### src/rtl/spell_mem_initiator.sv
// Single-outstanding memory initiator bridging a core request port to a spell-memory responder.
// Optional abort-on-timeout is enabled by defining SPELL_MEM_TIMEOUT_EN.
module spell_mem_initiator #(
  parameter int unsigned TIMEOUT_CYCLES = 8'd255
) (
  input  logic       clk,
  input  logic       rst_n,
  input  logic       req_valid,
  output logic       req_ready,
  input  logic       req_write,
  input  logic       req_data_type,
  input  logic [7:0] req_addr,
  input  logic [7:0] req_wdata,
  output logic       rsp_valid,
  output logic [7:0] rsp_rdata,
  output logic       rsp_error,
  output logic       mem_select,
  output logic [7:0] mem_addr,
  output logic [7:0] mem_data_in,
  output logic       mem_memory_type_data,
  output logic       mem_write,
  input  logic [7:0] mem_data_out,
  input  logic       mem_data_ready
);

  localparam int unsigned AW  = 8;
  localparam int unsigned DW  = 8;
  localparam int unsigned CW  = 8;

  typedef enum logic [1:0] {IDLE, ACCESS, RESP} state_t;

  if (TIMEOUT_CYCLES < 1 || TIMEOUT_CYCLES > 255) begin : g_bad_timeout
    $error("TIMEOUT_CYCLES must be in 1..255");
  end

  state_t          state, state_nxt;
  logic [AW-1:0]   mem_addr_nxt;
  logic [DW-1:0]   mem_data_in_nxt;
  logic            mem_type_nxt;
  logic            mem_write_nxt;
  logic [DW-1:0]   rsp_rdata_nxt;

`ifdef SPELL_MEM_TIMEOUT_EN
  logic [CW-1:0]   cnt, cnt_nxt;
  logic            rsp_error_q, rsp_error_nxt;
  assign rsp_error = rsp_error_q;
`else
  assign rsp_error = 1'b0;
`endif

  assign req_ready = (state == IDLE);

  // Next-state and next-value decode
  always_comb begin
    state_nxt       = state;
    mem_addr_nxt    = mem_addr;
    mem_data_in_nxt = mem_data_in;
    mem_type_nxt    = mem_memory_type_data;
    mem_write_nxt   = mem_write;
    rsp_rdata_nxt   = rsp_rdata;
`ifdef SPELL_MEM_TIMEOUT_EN
    cnt_nxt         = cnt;
    rsp_error_nxt   = rsp_error_q;
`endif
    case (state)
      IDLE: begin
        if (req_valid) begin
          mem_addr_nxt    = req_addr;
          mem_data_in_nxt = req_wdata;
          mem_type_nxt    = req_data_type;
          mem_write_nxt   = req_write;
`ifdef SPELL_MEM_TIMEOUT_EN
          cnt_nxt         = CW'(0);
`endif
          state_nxt       = ACCESS;
        end
      end
      ACCESS: begin
        if (mem_data_ready) begin
          if (!mem_write) rsp_rdata_nxt = mem_data_out;
`ifdef SPELL_MEM_TIMEOUT_EN
          rsp_error_nxt = 1'b0;
`endif
          state_nxt = RESP;
        end
`ifdef SPELL_MEM_TIMEOUT_EN
        else begin
          // Saturating count; completion above takes priority over abort
          if (cnt != {CW{1'b1}}) cnt_nxt = cnt + CW'(1);
          if (cnt == CW'(TIMEOUT_CYCLES)) begin
            rsp_error_nxt = 1'b1;
            state_nxt     = RESP;
          end
        end
`endif
      end
      RESP:    state_nxt = IDLE;
      default: state_nxt = IDLE;
    endcase
  end

  // State and output registers; select/valid track the state being entered
  always_ff @(posedge clk or negedge rst_n) begin
    if (!rst_n) begin
      state                <= IDLE;
      mem_select           <= 1'b0;
      mem_addr             <= '0;
      mem_data_in          <= '0;
      mem_memory_type_data <= 1'b0;
      mem_write            <= 1'b0;
      rsp_valid            <= 1'b0;
      rsp_rdata            <= '0;
`ifdef SPELL_MEM_TIMEOUT_EN
      cnt                  <= '0;
      rsp_error_q          <= 1'b0;
`endif
    end else begin
      state                <= state_nxt;
      mem_select           <= (state_nxt == ACCESS);
      mem_addr             <= mem_addr_nxt;
      mem_data_in          <= mem_data_in_nxt;
      mem_memory_type_data <= mem_type_nxt;
      mem_write            <= mem_write_nxt;
      rsp_valid            <= (state_nxt == RESP);
      rsp_rdata            <= rsp_rdata_nxt;
`ifdef SPELL_MEM_TIMEOUT_EN
      cnt                  <= cnt_nxt;
      rsp_error_q          <= rsp_error_nxt;
`endif
    end
  end

endmodule

### config.mk
export PLATFORM = ihp-sg13g2
export DESIGN_NAME = spell_mem_initiator
export DESIGN_NICKNAME = d
export VERILOG_FILES = /design/src/rtl/spell_mem_initiator.sv
export SDC_FILE = /design/constraint.sdc
export NUM_CORES = 1
export LEC_CHECK = 0
export BUFFER_PORTS_ARGS = -buffer_cell sg13g2_buf_4
export CORE_UTILIZATION = 45
export CTS_BUF_LIST = sg13g2_buf_8 sg13g2_buf_16
export CTS_CLUSTER_DIAMETER = 80
export DETAILED_ROUTE_END_ITERATION = 12
export PLACE_DENSITY = 0.86
export SKIP_LAST_GASP = 1
export SLEW_MARGIN = 20
export SYNTH_ARGS = -nofsm -noshare
export SYNTH_HDL_FRONTEND = slang
export SYNTH_SLANG_ARGS = --single-unit
export TNS_END_PERCENT = 10
### constraint.sdc
create_clock -name clk -period 1 [get_ports clk]
set_input_delay 0.2 -clock clk [delete_from_list [all_inputs] [get_ports clk]]
set_output_delay 0.2 -clock clk [all_outputs]
set_load 0.05 [all_outputs]
### ihp-sg13g2_excerpts/config.mk
# Some lines of ihp-sg13g2/config.mk
# The design's config.mk overrides what is set with ?=.
export DONT_USE_CELLS += \
sg13g2_lgcp_1 \
sg13g2_sighold \
sg13g2_slgcp_1 \
sg13g2_dfrbp_2
export MIN_ROUTING_LAYER    ?= Metal2
export MAX_ROUTING_LAYER    ?= Metal5
### ihp-sg13g2_excerpts/tech.lef
# Some lines of ihp-sg13g2/lef/sg13g2_tech.lef
LAYER Metal2
  TYPE ROUTING ;
  DIRECTION VERTICAL ;
  PITCH 0.48 ;
  WIDTH 0.20 ;
END Metal2
LAYER Metal3
  TYPE ROUTING ;
  DIRECTION HORIZONTAL ;
  PITCH 0.42 ;
  WIDTH 0.20 ;
END Metal3
LAYER Metal4
  TYPE ROUTING ;
  DIRECTION VERTICAL ;
  PITCH 0.48 ;
  WIDTH 0.20 ;
END Metal4
LAYER Metal5
  TYPE ROUTING ;
  DIRECTION HORIZONTAL ;
  PITCH 0.42 ;
  WIDTH 0.20 ;
END Metal5
# Some lines of ihp-sg13g2/lef/sg13g2_stdcell.lef
SITE CoreSite
  CLASS CORE ;
  SIZE 0.48 BY 3.78 ;
END CoreSite
### ihp-sg13g2_excerpts/setRC.tcl
# Some lines of ihp-sg13g2/setRC.tcl
# Resistance in kohm and capacitance in pF, per um of wire. Final timing uses extracted values instead.
set_layer_rc -layer Metal2 -resistance 2.53519E-03 -capacitance 1.69121E-04
set_layer_rc -layer Metal3 -resistance 1.54329E-03 -capacitance 1.82832E-04
set_layer_rc -layer Metal4 -resistance 6.31424E-04 -capacitance 1.66454E-04
set_layer_rc -layer Metal5 -resistance 6.84051E-04 -capacitance 8.57431E-05
set_wire_rc -signal -resistance 2.07259E-03 -capacitance 1.73072E-04
set_wire_rc -clock -resistance 2.48603E-03 -capacitance 1.44812E-04
### ihp-sg13g2_excerpts/cells.lib
/* Excerpt of the cell library that the flow read, with its values unchanged. It holds, for a
   selection of cell families, the type with the most instances after synthesis. Some cells of the
   worst setup path after layout are included. Delay tables are given for some arcs of that path,
   cut to the rows and columns near its slews and loads. Where several tables fit an arc's edges,
   the slowest sets its delay; tables that set no delay on this path are left out. Everything else
   is left out. */
/* ihp-sg13g2/lib/sg13g2_stdcell_typ_1p20V_25C.lib */
library (sg13g2_stdcell_typ_1p20V_25C) {
  delay_model : table_lookup;
  capacitive_load_unit (1,pf);
  leakage_power_unit : "1pW";
  time_unit : "1ns";
  voltage_unit : "1V";
  nom_temperature : 25;
  nom_voltage : 1.2;
  operating_conditions (sg13g2_stdcell_typ_1p20V_25C) {
    process : 1;
    temperature : 25;
    voltage : 1.2;
  }
  lu_table_template (TIMING_DELAY_7x7ds1) {
    variable_1 : input_net_transition;
    variable_2 : total_output_net_capacitance;
  }
  cell (sg13g2_buf_1) {
    area : 7.2576;
    pin (X) {
      direction : "output";
      function : "A";
      max_capacitance : 0.3;
      timing () {
        related_pin : "A";
        timing_sense : positive_unate;
        timing_type : combinational;
        cell_fall (TIMING_DELAY_7x7ds1) {
          index_1 ("0.0186, 0.0966, 0.174");
          index_2 ("0.0234, 0.039, 0.0648");
          values ( \
            "0.107891, 0.142774, 0.200168", \
            "0.142136, 0.177085, 0.234525", \
            "0.163464, 0.198522, 0.256115" \
          );
        }
      }
    }
    pin (A) {
      direction : "input";
      capacitance : 0.00226339;
    }
  }
  cell (sg13g2_buf_8) {
    area : 23.5872;
    cell_leakage_power : 692.69;
    pin (X) {
      direction : "output";
      function : "A";
      max_capacitance : 2.4;
    }
    pin (A) {
      direction : "input";
      capacitance : 0.00856578;
    }
  }
  cell (sg13g2_dfrbpq_1) {
    area : 48.9888;
    cell_leakage_power : 510.516;
    pin (Q) {
      direction : "output";
      function : "IQ";
      max_capacitance : 0.3;
    }
    pin (CLK) {
      direction : "input";
      capacitance : 0.00276968;
    }
    pin (D) {
      direction : "input";
      capacitance : 0.00141962;
    }
    pin (RESET_B) {
      direction : "input";
      capacitance : 0.00508666;
    }
    ff (IQ,IQN) {
      clear : "RESET_B'";
      clocked_on : "CLK";
      next_state : "D";
    }
  }
  cell (sg13g2_dfrbpq_2) {
    area : 50.8032;
    pin (Q) {
      direction : "output";
      function : "IQ";
      max_capacitance : 0.6;
      timing () {
        related_pin : "CLK";
        timing_sense : non_unate;
        timing_type : rising_edge;
        cell_fall (TIMING_DELAY_7x7ds1) {
          index_1 ("0.0186, 0.0966, 0.174");
          index_2 ("0.001, 0.0468, 0.078");
          values ( \
            "0.166796, 0.229169, 0.264228", \
            "0.204373, 0.266674, 0.301771", \
            "0.229688, 0.291984, 0.327085" \
          );
        }
      }
    }
    pin (CLK) {
      direction : "input";
      capacitance : 0.00277906;
    }
    pin (D) {
      direction : "input";
      capacitance : 0.00142328;
    }
    pin (RESET_B) {
      direction : "input";
      capacitance : 0.00513072;
    }
    ff (IQ,IQN) {
      clear : "RESET_B'";
      clocked_on : "CLK";
      next_state : "D";
    }
  }
  cell (sg13g2_mux2_1) {
    area : 18.144;
    cell_leakage_power : 246.339;
    pin (X) {
      direction : "output";
      function : "(!S*A0)+(S*A1)";
      max_capacitance : 0.3;
      timing () {
        related_pin : "S";
        timing_sense : negative_unate;
        timing_type : combinational;
        when : "(A0 * !A1)";
        cell_rise (TIMING_DELAY_7x7ds1) {
          index_1 ("0.0966, 0.174");
          index_2 ("0.001, 0.0234, 0.039");
          values ( \
            "0.148863, 0.218209, 0.261906", \
            "0.169573, 0.238893, 0.282511" \
          );
        }
      }
    }
    pin (A0) {
      direction : "input";
      capacitance : 0.00278055;
    }
    pin (A1) {
      direction : "input";
      capacitance : 0.00288461;
    }
    pin (S) {
      direction : "input";
      capacitance : 0.00505031;
    }
  }
  cell (sg13g2_nand2_2) {
    area : 10.8864;
    pin (Y) {
      direction : "output";
      function : "!(A*B)";
      max_capacitance : 0.6;
      timing () {
        related_pin : "A";
        timing_sense : negative_unate;
        timing_type : combinational;
        cell_fall (TIMING_DELAY_7x7ds1) {
          index_1 ("0.0186, 0.0966, 0.174");
          index_2 ("0.001, 0.0468");
          values ( \
            "0.027759, 0.128487", \
            "0.0486642, 0.169885", \
            "0.0604594, 0.205843" \
          );
        }
      }
    }
    pin (A) {
      direction : "input";
      capacitance : 0.00559162;
    }
    pin (B) {
      direction : "input";
      capacitance : 0.00571313;
    }
  }
  cell (sg13g2_nand2b_1) {
    area : 9.072;
    cell_leakage_power : 128.618;
    pin (Y) {
      direction : "output";
      function : "!(!A_N*B)";
      max_capacitance : 0.3;
    }
    pin (A_N) {
      direction : "input";
      capacitance : 0.00224218;
    }
    pin (B) {
      direction : "input";
      capacitance : 0.00302537;
    }
  }
  cell (sg13g2_nor2_2) {
    area : 10.8864;
    pin (Y) {
      direction : "output";
      function : "!(A+B)";
      max_capacitance : 0.3;
      timing () {
        related_pin : "A";
        timing_sense : negative_unate;
        timing_type : combinational;
        cell_rise (TIMING_DELAY_7x7ds1) {
          index_1 ("0.0186, 0.0966, 0.174");
          index_2 ("0.001, 0.0234");
          values ( \
            "0.0393946, 0.106203", \
            "0.0627281, 0.136898", \
            "0.0745904, 0.16073" \
          );
        }
      }
    }
    pin (A) {
      direction : "input";
      capacitance : 0.00580332;
    }
    pin (B) {
      direction : "input";
      capacitance : 0.00560432;
    }
  }
  cell (sg13g2_nor3_2) {
    area : 16.3296;
    cell_leakage_power : 185.71;
    pin (Y) {
      direction : "output";
      function : "!(A+B+C)";
      max_capacitance : 0.6;
    }
    pin (A) {
      direction : "input";
      capacitance : 0.00575969;
    }
    pin (B) {
      direction : "input";
      capacitance : 0.0057518;
    }
    pin (C) {
      direction : "input";
      capacitance : 0.00557185;
    }
  }
}
**Use of the excerpt's cells after synthesis**

Cells by type:

| cell | number | total area (um^2) |
|---|---|---|
| dfrbpq_1 | 28 | 1371.7 |
| mux2_1 | 26 | 471.7 |
| nand2b_1 | 2 | 18.1 |
| buf_8 | 1 | 23.6 |
| nor3_2 | 1 | 16.3 |
| nand2_2 | 1 | 10.9 |
| nor2_2 | 1 | 10.9 |
| buf_1 | 1 | 7.3 |
| other types (5) | 5 | 45.4 |
| total | 66 | 1975.9 |

**Cell delays on the worst setup path of the routed design**

Extracted parasitics: loads include the wires, and delays are computed at the effective capacitance, not at the whole load.

- Path type: register to register
- Clock arrival at the launching flip-flop: 0.1427 ns

Arcs:

| cell | arc | edge in and out | input wire delay (ns) | input transition (ns) | load capacitance (pF) | arc delay (ns) |
|---|---|---|---|---|---|---|
| dfrbpq_2 | CLK to Q | rise to fall | 0.0000 | 0.0290 | 0.0275 | 0.2078 |
| nor2_2 | A to Y | fall to rise | 0.0001 | 0.0546 | 0.0112 | 0.0820 |
| nand2_2 | A to Y | rise to fall | 0.0001 | 0.0659 | 0.0201 | 0.0874 |
| buf_1 | A to X | fall to fall | 0.0006 | 0.0759 | 0.0472 | 0.1860 |
| mux2_1 | S to X | fall to rise | 0.0006 | 0.1507 | 0.0026 | 0.1684 |

- Arrival: 0.8757 ns
- Data required time: 1.0279 ns
- Path slack: 0.1522 ns

==> metrics list <==
- In this run the number of cells on the critical path is 4.
* Ratio of cells with drive above 1 in the final layout: 0.5221
* Aggregate global routing overflow: 0
- Max-cap violations in this run came to 0.
- Total die area: about 10000 sq um
* R2r setup slk: between 150 and 200 ps
- Share of the synthesized area in the top cell type: 0.6942
- # Post-CTS Setup Buffers: 0
- For this design, the CTS-stage hold fixing added 0 buffers.
- Number of standard-cell rows in the floorplan: 17
- During I/O placement, the number of pins put on the boundary was 60.
* Number of different library cells in the post-synthesis netlist: 13
- The clock tree synthesis step divided the H-tree into 2 levels.
* Number of clock sinks: 28
- Post-synthesis instance total: 66
- Data required time of the worst path: between 1000 and 1500 ps
* Number of design rule violations left after detail routing: 0
- The later pin in the worst-skew pair is clocked with a latency of about 140 ps.
- The HPWL after detailed placement is around 3.2 mm.
- Combinational power share: 0.380
- Setup repair after global routing missed its margin: no
- TritonCTS clock tree: built
* Cell internal pwr: ~0.0033 W
* Maximum cell stage delay along the critical path: roughly 210 ps
* Worst path cell trace: nor2_2 > nand2_2 > buf_1 > mux2_1
* Max-fanout violation count: 0
- Initial DRC count: 18
- Total vias in the final route: 684
- For this design the total switching power over the nets is 0.001467 W.
- Worst VDD drop: around 7.2 mV
- Setup violators final: 0
* Max-Slew Margin vs Limit: 0.9145
- IO buf count: 58
* Vertical die dimension: 101.3 microns
* First-pass detailed-route iteration total: 3
- For the finished layout, the period the worst path requires is around 850 ps.
- Average cell area after synthesis: around 30 sq um
- GRT Util Overall: 0.05687
* Leading cell types by total area after synthesis: sg13g2_dfrbpq_1 69%, sg13g2_mux2_1 24%, sg13g2_buf_8 1.2%
- Based on the critical path, the design can be clocked at up to approximately 1200 MHz.
- Wire length reported by the detailed router: 3.833 mm
* Count of nets after finishing: about 170
* Final worst-path cycle share: 0.8478
- Timing analysis after detailed placement gives a worst setup slack of ~140 ps.
- Entering global routing, the biggest net connects 9 pins.
- Master of the slowest instance on the critical path: sg13g2_dfrbpq_2
- Pleak: 108.7 nW
- Least-Margin Pin Slew: about 210 ps
* CP Launch Type: flop
- CP Capture Point: mem_addr[2]
- Of the total power, the clock network draws 0.134.
* Critical Path Sink Type: flop
- Power density over the cells: approximately 1600 nW/um^2
- The tree is rooted in a sg13g2_buf_8.
* Antenna-violating nets left: 0
- Relative to the synthesized area, the layout overhead comes to 50.23%.
* Fraction of power spent switching nets: 0.3084
* Reg2reg start: rsp_valid
* Std-Cell Core Area: 4226 sq um
* Clock transition at the register clock pins on the worst setup and hold paths after CTS: 30 ps
- Clock skew on the completed layout was measured at around 1.9 ps.
- Post-synth net total: 96
- Vias in the first global route: between 800 and 900
- Final cell count without fillers: roughly 140
- Avg WL per Cell: ~28 microns
- The first global-routing pass estimated 6.062 mm of wire.
- The number of antenna diodes in the final layout is 0.
- Vias per std cell: between 5 and 6
- Once placement completed, the tool counted placed cells totaling around 130.
- Summing every instance area after synthesis gives 1976 sq um.
- Of the total power, registers draw 0.486.
- Routability-driven placement finished with a final weighted congestion of roughly 0.55.
- Post-CTS sizing: 0
* Maximum fanout encountered on the critical timing path: 8
- Total number of tap cells: 0
* CTS max path bufs: 2
* Worst min-delay path category: in2reg
* Top Family by Delay on Critical Path: flip-flops
- Outcome: finished clean
- sg13g2_dfrbpq_1 takes more of the synthesized area than any other cell.
- Chip width: 101.3 microns
- Endpoint of the lowest-slack register-to-register path: mem_addr[2]
* Number of warnings reported in the yosys synthesis log: 1
* Share of synthesized area occupied by flip-flops and latches: 0.6942
* Setup crit start: rsp_valid
- Initial cell density of the core: 0.4676
- The hold violation total from the final report was 0.
* Number of antenna violations at the first check in global routing: 0
* Combined buffer and inverter count along the critical path: 1
- Final Max Tran Viols: 0
- In this run, synthesis produced a sequential element count of 28.
- Setup Crit Path Kind: reg2reg
* CP arrival: 880 ps
- After layout, the worst setup slack is approximately 150 ps.
* Depth of the worst register-to-register path: 4
- The number of clock buffers added by TritonCTS is 5.
## worst min path at each step
stage / startpoint / end / slack [ps] / cells after the start
finish: mem_data_ready / rsp_valid / 220 / 3
global route: mem_data_ready / rsp_valid / 220 / 3
CTS: mem_data_ready / rsp_valid / 210 / 3
detailed placement: rsp_valid / mem_select / 280 / 1
global placement: rsp_valid / mem_select / 280 / 1
floorplan: mem_data_ready / rsp_valid / 290 / 2
## kinds of logic (layout without fill, tap and decap cells)
group,count (synthesis),after routing,share of synthesized area
DFF,28,28,0.6942
muxes,26,26,0.2388
and+or+nand+nor,7,7,0.03581
buffers and inverters,3,73,0.02296
other,1,1,0.003673
AOI/OAI and AO/OA,1,1,0.004591
## per-layer routing
metal	wire, microns	global-route usage
Metal2	1978	0.1347
Metal3	1841	0.09748
Metal4	13	0
Metal5	0	0
## registers in the layout (all words and copies together) (netlist names)
| name | count |
|---|---|
| mem_memory_type_data | 1 |
| mem_select | 1 |
| rsp_valid | 1 |
| mem_addr | 8 |
| rsp_rdata | 8 |
| mem_write | 1 |
| mem_data_in | 8 |
## worst min-delay path: cells and delay by family
family | cells | cell delay, ps
simple gates | 2 | 60
buf+inv | 1 | 60
## Yosys cell counts, drive strengths merged
cell type   n
buf         3
nand2       2
mux2       26
dfrbpq     28
tielo       1
nor2        2
nand2b      2
a21oi       1
nor3        1
## power by group through the flow
| stage | clock network [W] | registers, W | logic [W] |
|---|---|---|---|
| after floorplan | 0 | 0.00304 | 0.000407 |
| after global placement | 0 | 0.00232 | 0.00181 |
| after detailed placement | 0 | 0.00232 | 0.00184 |
| after CTS | 0.000656 | 0.00232 | 0.00184 |
| after global routing | 0.000699 | 0.00235 | 0.00189 |
| final | 0.000638 | 0.00231 | 0.00181 |
## metrics by stage
stage               total power (W)    util  hold WS [ps]  instance area (sq um)  TNS (ps)
floorplan                  0.003446       -         287.2                   2014    -58.33
global placement           0.004138  0.6707         275.6                   2834         0
detailed placement         0.004165  0.6707         282.6                   2834         0
CTS                        0.004813  0.7024         212.4                   2968         0
global route               0.004944  0.7024         220.6                   2968         0
finish                     0.004756  0.7024         218.9                   2968         0
## cell usage in the layout, fill, tap and decap left out
cell type and count:
sg13g2_nand2b_1 2, sg13g2_buf_8 5, sg13g2_a21oi_1 1, sg13g2_tielo 1
sg13g2_buf_4 58, sg13g2_buf_1 5, sg13g2_nor2_1 1, sg13g2_dfrbpq_1 26
sg13g2_mux2_1 26, sg13g2_buf_2 2, sg13g2_inv_1 3, sg13g2_dfrbpq_2 2
sg13g2_nor2_2 1, sg13g2_nor3_2 1, sg13g2_nand2_2 2
## final cells by class
cell class	instances	area, sq um
tie cells	1	7.258
multi-input cells	34	555.2
flip-flops and latches	28	1375
fillers	178	1257
clock buffers	5	117.9
repair buffers	65	896.3
clock inverters	3	16.33
(Power assumes the default switching activity.)
